### config.mk
export PLATFORM = asap7
export DESIGN_NAME = mem_arbiter_flat
export DESIGN_NICKNAME = d
export VERILOG_FILES = /design/src/rtl/mem_arbiter_if.sv /design/src/rtl/mem_arbiter.sv /design/src/flat_wrapper.sv
export SDC_FILE = /design/constraint.sdc
export NUM_CORES = 1
export LEC_CHECK = 0
export BUFFER_PORTS_ARGS = -buffer_cell BUFx3_ASAP7_75t_R
export CORE_MARGIN = 1.5
export CORE_UTILIZATION = 55
export CORNER = BC
export CTS_CLUSTER_DIAMETER = 10
export DETAILED_ROUTE_END_ITERATION = 16
export PLACE_DENSITY = 0.9
export SLEW_MARGIN = 15
export SYNTH_ARGS = -nofsm -noshare
export SYNTH_HDL_FRONTEND = slang
export SYNTH_SLANG_ARGS = --single-unit
### constraint.sdc
# times in ps, capacitances in fF
create_clock -name clk_i -period 485 [get_ports clk_i]
set_clock_uncertainty 10 [all_clocks]
set_input_delay 97 -clock clk_i [delete_from_list [all_inputs] [get_ports clk_i]]
set_output_delay 97 -clock clk_i [all_outputs]
set_load 0.5 [all_outputs]
### src/rtl/mem_arbiter_if.sv
// Bus bundle between the pipeline memory ports, the arbiter and the memory.
// The arbiter connects through the slave modport; the surrounding pipeline/memory
// environment connects through the master modport.
interface mem_arbiter_if #(
    parameter int ADDR_W = 32,
    parameter int DATA_W = 32
);
    // instruction-fetch port
    logic              imem_req_i;
    logic [ADDR_W-1:0] imem_addr_i;
    logic [1:0]        imem_size_i;
    logic              imem_ack_o;
    logic [DATA_W-1:0] imem_rd_data_o;
    // data port
    logic              dmem_req_i;
    logic              dmem_we_i;
    logic [ADDR_W-1:0] dmem_addr_i;
    logic [1:0]        dmem_size_i;
    logic [DATA_W-1:0] dmem_wr_data_i;
    logic              dmem_ack_o;
    logic [DATA_W-1:0] dmem_rd_data_o;
    // shared memory side
    logic              mem_req_o;
    logic              mem_we_o;
    logic [ADDR_W-1:0] mem_addr_o;
    logic [1:0]        mem_size_o;
    logic [DATA_W-1:0] mem_wr_data_o;
    logic              mem_ack_i;
    logic [DATA_W-1:0] mem_rd_data_i;

    modport slave (
        input  imem_req_i, imem_addr_i, imem_size_i,
        output imem_ack_o, imem_rd_data_o,
        input  dmem_req_i, dmem_we_i, dmem_addr_i, dmem_size_i, dmem_wr_data_i,
        output dmem_ack_o, dmem_rd_data_o,
        output mem_req_o, mem_we_o, mem_addr_o, mem_size_o, mem_wr_data_o,
        input  mem_ack_i, mem_rd_data_i
    );

    modport master (
        output imem_req_i, imem_addr_i, imem_size_i,
        input  imem_ack_o, imem_rd_data_o,
        output dmem_req_i, dmem_we_i, dmem_addr_i, dmem_size_i, dmem_wr_data_i,
        input  dmem_ack_o, dmem_rd_data_o,
        input  mem_req_o, mem_we_o, mem_addr_o, mem_size_o, mem_wr_data_o,
        output mem_ack_i, mem_rd_data_i
    );
endinterface

### src/rtl/mem_arbiter.sv
// mem_arbiter: shares one single-port memory between the fetch (imem) and data
// (dmem) ports with one transaction outstanding. dmem wins ties. Defining
// MEM_ARB_FAIRNESS_EN adds a saturating starve counter that forces an imem grant
// after STARVE_LIMIT consecutive dmem grants taken while imem was waiting.
// All outputs are registered; reset_i is synchronous and active-high.
module mem_arbiter #(
    parameter int ADDR_W       = 32,
    parameter int DATA_W       = 32,
    parameter int STARVE_LIMIT = 4
) (
    input  logic          clk_i,
    input  logic          reset_i,
    mem_arbiter_if.slave  bus
);

    typedef enum logic [1:0] {
        ST_IDLE  = 2'd0,
        ST_ISSUE = 2'd1,
        ST_RESP  = 2'd2
    } state_t;

    state_t            state_q, state_d;
    logic              owner_q, owner_d;          // 1 = dmem owns the access
    logic              mem_req_q, mem_req_d;
    logic              mem_we_q, mem_we_d;
    logic [ADDR_W-1:0] mem_addr_q, mem_addr_d;
    logic [1:0]        mem_size_q, mem_size_d;
    logic [DATA_W-1:0] mem_wr_data_q, mem_wr_data_d;
    logic              imem_ack_q, imem_ack_d;
    logic              dmem_ack_q, dmem_ack_d;
    logic [DATA_W-1:0] imem_rd_data_q, imem_rd_data_d;
    logic [DATA_W-1:0] dmem_rd_data_q, dmem_rd_data_d;

    logic any_req;
    logic grant_dmem;

    assign any_req = bus.imem_req_i | bus.dmem_req_i;

`ifdef MEM_ARB_FAIRNESS_EN
    localparam int CNT_W = $clog2(STARVE_LIMIT + 1);
    localparam logic [CNT_W-1:0] CNT_MAX = CNT_W'(STARVE_LIMIT);

    logic [CNT_W-1:0] starve_q, starve_d;

    // Winner selection: dmem first unless imem has waited through STARVE_LIMIT dmem grants.
    always_comb begin
        if (bus.dmem_req_i && bus.imem_req_i && (starve_q == CNT_MAX)) begin
            grant_dmem = 1'b0;
        end else begin
            grant_dmem = bus.dmem_req_i;
        end
    end

    // Starve counter: count dmem grants that bypass a waiting imem, clear otherwise.
    always_comb begin
        starve_d = starve_q;
        if ((state_q == ST_IDLE) && any_req) begin
            if (grant_dmem && bus.imem_req_i) begin
                if (starve_q != CNT_MAX) begin
                    starve_d = starve_q + CNT_W'(1);
                end else begin
                    starve_d = starve_q;
                end
            end else begin
                starve_d = '0;
            end
        end else begin
            starve_d = starve_q;
        end
    end

    // Starve counter register.
    always_ff @(posedge clk_i) begin
        if (reset_i) begin
            starve_q <= '0;
        end else begin
            starve_q <= starve_d;
        end
    end
`else
    // Winner selection: strict dmem priority (the older instruction).
    always_comb begin
        grant_dmem = bus.dmem_req_i;
    end
`endif

    // State and datapath registers.
    always_ff @(posedge clk_i) begin
        if (reset_i) begin
            state_q        <= ST_IDLE;
            owner_q        <= 1'b0;
            mem_req_q      <= 1'b0;
            mem_we_q       <= 1'b0;
            mem_addr_q     <= '0;
            mem_size_q     <= 2'd0;
            mem_wr_data_q  <= '0;
            imem_ack_q     <= 1'b0;
            dmem_ack_q     <= 1'b0;
            imem_rd_data_q <= '0;
            dmem_rd_data_q <= '0;
        end else begin
            state_q        <= state_d;
            owner_q        <= owner_d;
            mem_req_q      <= mem_req_d;
            mem_we_q       <= mem_we_d;
            mem_addr_q     <= mem_addr_d;
            mem_size_q     <= mem_size_d;
            mem_wr_data_q  <= mem_wr_data_d;
            imem_ack_q     <= imem_ack_d;
            dmem_ack_q     <= dmem_ack_d;
            imem_rd_data_q <= imem_rd_data_d;
            dmem_rd_data_q <= dmem_rd_data_d;
        end
    end

    // Next-state: grant from IDLE, wait for memory in ISSUE, single response cycle.
    always_comb begin
        state_d = state_q;
        case (state_q)
            ST_IDLE: begin
                if (any_req) begin
                    state_d = ST_ISSUE;
                end else begin
                    state_d = ST_IDLE;
                end
            end
            ST_ISSUE: begin
                if (bus.mem_ack_i) begin
                    state_d = ST_RESP;
                end else begin
                    state_d = ST_ISSUE;
                end
            end
            ST_RESP: begin
                state_d = ST_IDLE;
            end
            default: begin
                state_d = ST_IDLE;
            end
        endcase
    end

    // Outputs: latch the winner at grant, capture read data on mem ack, pulse the owner's ack.
    // Requests are not looked at outside IDLE and mem_ack_i only matters in ISSUE.
    always_comb begin
        owner_d        = owner_q;
        mem_req_d      = mem_req_q;
        mem_we_d       = mem_we_q;
        mem_addr_d     = mem_addr_q;
        mem_size_d     = mem_size_q;
        mem_wr_data_d  = mem_wr_data_q;
        imem_ack_d     = 1'b0;
        dmem_ack_d     = 1'b0;
        imem_rd_data_d = imem_rd_data_q;
        dmem_rd_data_d = dmem_rd_data_q;
        case (state_q)
            ST_IDLE: begin
                if (any_req) begin
                    owner_d   = grant_dmem;
                    mem_req_d = 1'b1;
                    if (grant_dmem) begin
                        mem_we_d      = bus.dmem_we_i;
                        mem_addr_d    = bus.dmem_addr_i;
                        mem_size_d    = bus.dmem_size_i;
                        mem_wr_data_d = bus.dmem_wr_data_i;
                    end else begin
                        mem_we_d      = 1'b0;
                        mem_addr_d    = bus.imem_addr_i;
                        mem_size_d    = bus.imem_size_i;
                        mem_wr_data_d = '0;
                    end
                end else begin
                    mem_req_d = 1'b0;
                end
            end
            ST_ISSUE: begin
                if (bus.mem_ack_i) begin
                    mem_req_d = 1'b0;
                    if (owner_q) begin
                        dmem_ack_d = 1'b1;
                        if (!mem_we_q) begin
                            dmem_rd_data_d = bus.mem_rd_data_i;
                        end else begin
                            dmem_rd_data_d = dmem_rd_data_q;
                        end
                    end else begin
                        imem_ack_d     = 1'b1;
                        imem_rd_data_d = bus.mem_rd_data_i;
                    end
                end else begin
                    mem_req_d = 1'b1;
                end
            end
            ST_RESP: begin
                mem_req_d = 1'b0;
            end
            default: begin
                mem_req_d = 1'b0;
            end
        endcase
    end

    assign bus.mem_req_o      = mem_req_q;
    assign bus.mem_we_o       = mem_we_q;
    assign bus.mem_addr_o     = mem_addr_q;
    assign bus.mem_size_o     = mem_size_q;
    assign bus.mem_wr_data_o  = mem_wr_data_q;
    assign bus.imem_ack_o     = imem_ack_q;
    assign bus.dmem_ack_o     = dmem_ack_q;
    assign bus.imem_rd_data_o = imem_rd_data_q;
    assign bus.dmem_rd_data_o = dmem_rd_data_q;

endmodule
### src/flat_wrapper.sv
// flat-port wrapper written by rule: the top's interface ports become plain ports
module mem_arbiter_flat 
#(
    parameter int ADDR_W       = 32,
    parameter int DATA_W       = 32,
    parameter int STARVE_LIMIT = 4
)
  (clk_i, reset_i, bus_imem_req_i, bus_imem_addr_i, bus_imem_size_i, bus_imem_ack_o, bus_imem_rd_data_o, bus_dmem_req_i, bus_dmem_we_i, bus_dmem_addr_i, bus_dmem_size_i, bus_dmem_wr_data_i, bus_dmem_ack_o, bus_dmem_rd_data_o, bus_mem_req_o, bus_mem_we_o, bus_mem_addr_o, bus_mem_size_o, bus_mem_wr_data_o, bus_mem_ack_i, bus_mem_rd_data_i);
  mem_arbiter_if #(.ADDR_W(ADDR_W), .DATA_W(DATA_W)) bus_i ();
  input  logic clk_i;
  input  logic reset_i;
  input wire logic [$bits(bus_i.imem_req_i)-1:0] bus_imem_req_i;
  input wire logic [$bits(bus_i.imem_addr_i)-1:0] bus_imem_addr_i;
  input wire logic [$bits(bus_i.imem_size_i)-1:0] bus_imem_size_i;
  output wire logic [$bits(bus_i.imem_ack_o)-1:0] bus_imem_ack_o;
  output wire logic [$bits(bus_i.imem_rd_data_o)-1:0] bus_imem_rd_data_o;
  input wire logic [$bits(bus_i.dmem_req_i)-1:0] bus_dmem_req_i;
  input wire logic [$bits(bus_i.dmem_we_i)-1:0] bus_dmem_we_i;
  input wire logic [$bits(bus_i.dmem_addr_i)-1:0] bus_dmem_addr_i;
  input wire logic [$bits(bus_i.dmem_size_i)-1:0] bus_dmem_size_i;
  input wire logic [$bits(bus_i.dmem_wr_data_i)-1:0] bus_dmem_wr_data_i;
  output wire logic [$bits(bus_i.dmem_ack_o)-1:0] bus_dmem_ack_o;
  output wire logic [$bits(bus_i.dmem_rd_data_o)-1:0] bus_dmem_rd_data_o;
  output wire logic [$bits(bus_i.mem_req_o)-1:0] bus_mem_req_o;
  output wire logic [$bits(bus_i.mem_we_o)-1:0] bus_mem_we_o;
  output wire logic [$bits(bus_i.mem_addr_o)-1:0] bus_mem_addr_o;
  output wire logic [$bits(bus_i.mem_size_o)-1:0] bus_mem_size_o;
  output wire logic [$bits(bus_i.mem_wr_data_o)-1:0] bus_mem_wr_data_o;
  input wire logic [$bits(bus_i.mem_ack_i)-1:0] bus_mem_ack_i;
  input wire logic [$bits(bus_i.mem_rd_data_i)-1:0] bus_mem_rd_data_i;
  assign bus_i.imem_req_i = bus_imem_req_i;
  assign bus_i.imem_addr_i = bus_imem_addr_i;
  assign bus_i.imem_size_i = bus_imem_size_i;
  assign bus_imem_ack_o = bus_i.imem_ack_o;
  assign bus_imem_rd_data_o = bus_i.imem_rd_data_o;
  assign bus_i.dmem_req_i = bus_dmem_req_i;
  assign bus_i.dmem_we_i = bus_dmem_we_i;
  assign bus_i.dmem_addr_i = bus_dmem_addr_i;
  assign bus_i.dmem_size_i = bus_dmem_size_i;
  assign bus_i.dmem_wr_data_i = bus_dmem_wr_data_i;
  assign bus_dmem_ack_o = bus_i.dmem_ack_o;
  assign bus_dmem_rd_data_o = bus_i.dmem_rd_data_o;
  assign bus_mem_req_o = bus_i.mem_req_o;
  assign bus_mem_we_o = bus_i.mem_we_o;
  assign bus_mem_addr_o = bus_i.mem_addr_o;
  assign bus_mem_size_o = bus_i.mem_size_o;
  assign bus_mem_wr_data_o = bus_i.mem_wr_data_o;
  assign bus_i.mem_ack_i = bus_mem_ack_i;
  assign bus_i.mem_rd_data_i = bus_mem_rd_data_i;
  mem_arbiter #(.ADDR_W(ADDR_W), .DATA_W(DATA_W), .STARVE_LIMIT(STARVE_LIMIT)) u_core (.clk_i(clk_i), .reset_i(reset_i), .bus(bus_i));
endmodule
# After elaboration in Yosys (flattened, before gate mapping)
# Index checks and enable logic that the tools add are counted.
[totals] regBits=137 in_bits=138 elab_cells=34
[classes] eq_ne=1 n_mux=12 n_bitwise=5 n_reduce_logical=5
[ops] cell="2-to-1 mux 32 bit" count=2
[ops] cell="2-to-1 mux 1 bit" count=6
[ops] cell="2-to-1 mux 2 bit" count=2
[ops] cell="inverter 1 bit" count=4
[ops] cell="case mux 2 bit (2 select lines)" count=1
[ops] cell="AND reduction 4 bit" count=1
[ops] cell="AND reduction 3 bit" count=1
[ops] cell="OR reduction 3 bit" count=1
[ops] cell="== test 2 x 1 -> 1 bit (second input constant)" count=1
[ops] cell="zero test 2 bit" count=1
[ops] cell="case mux 1 bit (2 select lines)" count=1
[ops] cell="AND reduction 2 bit" count=1
[ops] cell="bitwise OR 1 bit" count=1

# Logic depth before layout (Yosys ltp)
[logic_depth] ltp_word=3 ltp_mapped=7

# Worst setup path before layout
# No wires, ideal clock.
[synth_timing] kind="in2reg" from="in bus_dmem_req_i" to="reg u_core.mem_wr_data_q[12] (netlist: u_core.bus.mem_wr_data_o[12])" setup_time_ps=15.0 arrival_ps=206.8 required_time_ps=460.0 slack_ps=253.2 path_stages=7 cell_sequence="BUFx6f OA211x2 BUFx6f BUFx4f BUFx6f OAI22x1 AND2x2"
[synth_between] elab_chain_cells=2
[synth_lines] element="from (decl)" line_no="flat_wrapper.sv:17" rtl="input wire logic [$bits(bus_i.dmem_req_i)-1:0] bus_dmem_req_i;"
[synth_lines] element="bitwise OR 1 bit" line_no="mem_arbiter.sv:37" rtl="assign any_req = bus.imem_req_i | bus.dmem_req_i;"
[synth_lines] element="AND reduction 2 bit (no source line)"
[synth_lines] element="to (signal assigned)" line_no="mem_arbiter.sv:108" rtl="mem_wr_data_q <= mem_wr_data_d;"
[synth_lines] element="to (decl)" line_no="mem_arbiter.sv:28" rtl="logic [DATA_W-1:0] mem_wr_data_q, mem_wr_data_d;"
# Parallel ways exist; a longest one is shown, timed or not.
# A chain may end at the register's enable or synchronous reset.

# Worst setup path after layout
[layout_timing] from="reg u_core.state_q[1]" to="reg u_core.mem_addr_q[30] (netlist: u_core.bus.mem_addr_o[30])"
[layout_between] elab_chain_cells=2
[layout_lines] element="from (decl)" line_no="mem_arbiter.sv:22" rtl="state_t state_q, state_d;"
[layout_lines] element="from (signal assigned)" line_no="mem_arbiter.sv:102" rtl="state_q <= state_d;"
[layout_lines] element="zero test 2 bit" line_no="mem_arbiter.sv:156" rtl="case (state_q)"
[layout_lines] element="AND reduction 2 bit (no source line)"
[layout_lines] element="to (signal assigned)" line_no="mem_arbiter.sv:106" rtl="mem_addr_q <= mem_addr_d;"
[layout_lines] element="to (decl)" line_no="mem_arbiter.sv:26" rtl="logic [ADDR_W-1:0] mem_addr_q, mem_addr_d;"
# No other way between the ends.

==> impl_metrics.env <==
export IMPL_holdWs_ps=30.6
export IMPL_setup_viol=0
export IMPL_slew_headroom_pct=34.2
export IMPL_die_w_um=16.2
export IMPL_num_antenna_cells=0
export IMPL_port_buffers=271
export IMPL_placed_cells=1063
export IMPL_critPathLaunchType="flop"
export IMPL_whs_path_depth=1
export IMPL_drive_gt1_share_pct=38.8
export IMPL_cp_common_cell="OA211x2"
export IMPL_placed_area_um2=118
export IMPL_clkLatencyLatePin_ps=63
export IMPL_cp_arrival_ps=342
export IMPL_place_hpwl_um=1760
export IMPL_critical_path_required_ps=521
export IMPL_ys_seq_area_share_pct=41.2
export IMPL_worstMarginPinSlew_ps=211
export IMPL_gp_congestion=0.575
export IMPL_pre_cts_ws_ps=168
export IMPL_synth_area_leaders="DFFHQNx1 41%, AOI211x1 12%, INVx1 11%"
export IMPL_drt_pass1_iter_count=4
export IMPL_worstPathMaxFanout=63
export IMPL_setup_tns_ps=0
export IMPL_via_per_inst=6.78
export IMPL_netlist_area_leader_share_pct=41.2
export IMPL_core_um2=171
export IMPL_initial_utilization_pct=56.4
export IMPL_syn_num_nets=889
export IMPL_synth_xor_area_share_pct=0
export IMPL_grt_pass1_wl_um=3640
export IMPL_cp_startpoint="u_core.state_q[1]"
export IMPL_grt_remaining_overflow=0
export IMPL_hp_class="reg2reg"
export IMPL_cts_made_buffers=17
export IMPL_detail_route_iter0_violations=141
export IMPL_cts_resized=0
export IMPL_fmax_mhz=3260
export IMPL_ys_flop_type="DFFHQNx1"
export IMPL_setup_ws_ps=178
export IMPL_cts_buffer_depth=2
export IMPL_reg2reg_from="u_core.state_q[1]"
export IMPL_status="finished, final reports clean"
export IMPL_synth_comb_area_leader="compound AO/OA/AOI/OAI gates"
export IMPL_final_nets=1124
export IMPL_synth_common_cells="236 x INVx1, 136 x DFFHQNx1, 66 x AOI211x1"
export IMPL_nFillCells=791
export IMPL_synth_compound_area_share_pct=28.4
export IMPL_r2r_cells=3
export IMPL_drv_slew=0
export IMPL_async_flop_share_pct=0
export IMPL_path_clk_slew_ps=12
export IMPL_finalInstanceArea_um2=124
export IMPL_hp_start="u_core.bus.mem_addr_o[31]"
export IMPL_finalCriticalPeriod_ps=307
export IMPL_synth_top_area_cell="DFFHQNx1"
export IMPL_core_rowCount=48
export IMPL_rrSetupSlack_ps=178
export IMPL_hold_buffers=0
export IMPL_cpMaxStageDelayCell="OA211x2"
export IMPL_vias=7423
export IMPL_synth_most_common_cell="INVx1"
export IMPL_critPathCaptureType="flop"
export IMPL_wl_per_cell_um=2.17
export IMPL_cellPowerDensity_nw_per_um2=9770
export IMPL_routed_wl_um=2380
export IMPL_drt_m2_wl_um=789
export IMPL_synth_area_um2=96.3
export IMPL_grt_usage_pct=10.8
export IMPL_leakagePower_nw=70.4
export IMPL_cts_sinks=136
export IMPL_grt_max_degree=71
export IMPL_post_cts_setup_buffers=0
export IMPL_die_area_um2=264
export IMPL_grt_setup_unrepaired="no"
export IMPL_syn2layout_area_growth_pct=29.1
export IMPL_m3_length_um=1010
export IMPL_p_total_mw=1.22
export IMPL_top_layer_used="M5"
export IMPL_cp_cell_sequence="OA211x2, OA211x2, AOI211x1"
export IMPL_cts_root_buffer="BUFx4"
export IMPL_instances_no_fill=1095
export IMPL_synth_simple_area_share_pct=13.8
export IMPL_min_to="u_core.bus.mem_addr_o[31]"
export IMPL_crit_type="reg2reg"
export IMPL_wl_m4_um=358
export IMPL_synth_cells=751
export IMPL_ys_warn_count=1
export IMPL_hold_violations=0
export IMPL_fin_crit_sh_pct=63.2
export IMPL_drc=0
export IMPL_pin_count=272
export IMPL_htreeDepth=4
export IMPL_synth_cell_types=23
export IMPL_worstReg2RegEnd="u_core.bus.mem_addr_o[30]"
export IMPL_ys_ff_latch=136
export IMPL_synth_fa_ha_area_share_pct=0
export IMPL_ant_nets=0
export IMPL_die_h_um=16.2
export IMPL_slowest_delay_ps=121
export IMPL_ir_drop_mv=3.28
export IMPL_fin_util_pct=72.8
export IMPL_cap_violations=0
export IMPL_first_global_vias=7130
export IMPL_syn_avg_cell_area_um2=0.128
export IMPL_cts_tree="done"
## registers in the layout (all words and copies together), names as in the netlist
signal / cells
u_core.bus.dmem_ack_o: 1
u_core.bus.mem_we_o: 1
u_core.bus.mem_wr_data_o: 32
u_core.bus.imem_ack_o: 1
u_core.bus.dmem_rd_data_o: 32
u_core.state_q: 2
u_core.bus.imem_rd_data_o: 32
u_core.bus.mem_size_o: 2
u_core.owner_q: 1
u_core.bus.mem_addr_o: 32
## cell type report
cell class | instances | area, um2 | area share (%)
Timing Repair Buffer | 284 | 24.9 | 20.0
Clock inverter | 6 | 0.510 | 0.410
Sequential cell | 136 | 39.7 | 31.9
Tap cell | 96 | 2.80 | 2.25
Clock buffer | 26 | 5.41 | 4.35
Multi-Input combinational cell | 310 | 40.7 | 32.7
Inverter | 237 | 10.4 | 8.35
## worst max-delay path: cells and delay by family (launching register included)
| family | cells | cell delay (ps) |
|---|---|---|
| compound gates | 3 | 201 |
| flops | 1 | 73 |
## logic make-up (layout without fill, tap and decap cells)
logic type	count (synthesis)	after routing
buffers and inverters	305	553
AO/OA/AOI/OAI	170	170
AND/OR/NAND/NOR	140	140
flip-flops	136	136
## how the worst max path moves through the flow
stage	cells after the start	slack, ps	endpoint
detailed placement	5	168	u_core.bus.dmem_rd_data_o[9]
CTS	3	179	u_core.bus.mem_addr_o[14]
finish	3	178	u_core.bus.mem_addr_o[30]
global route	3	168	u_core.bus.mem_addr_o[28]
floorplan	7	253	u_core.bus.mem_wr_data_o[12]
global placement	5	170	u_core.bus.dmem_rd_data_o[4]
## per-layer routing
metal / vias up / global-route usage, %
M6: 0 / 0
M7: - / 0
M5: 0 / 6.16
M3: 556 / 19.2
M1: 2934 / -
M2: 3757 / 21.1
M4: 176 / 7.13
## power breakdown
| group | switching, mW | internal (mW) | leakage [nW] |
|---|---|---|---|
| Combinational | 0.106 | 0.120 | 42.7 |
| Sequential | 0.0245 | 0.467 | 22.1 |
| Clock | 0.180 | 0.318 | 5.53 |
| Total | 0.310 | 0.905 | 70.4 |
## cell usage in the layout (no fill, tap or decap), types with 2 or more instances in the layout
cell | Yosys | final
AND2x2 | 35 | 35
OAI22x1 | 33 | 33
BUFx24 | 0 | 2
DFFHQNx1 | 136 | 136
AND5x1 | 32 | 32
AND3x1 | 35 | 35
BUFx12 | 0 | 3
BUFx4f | 2 | 4
INVx1 | 236 | 236
BUFx10 | 0 | 16
AOI221x1 | 32 | 32
BUFx3 | 14 | 283
AOI211x1 | 66 | 66
OA211x2 | 35 | 35
NAND2x1 | 34 | 34
INVx3 | 0 | 4
No activity file was read; power rests on OpenSTA's default activity.
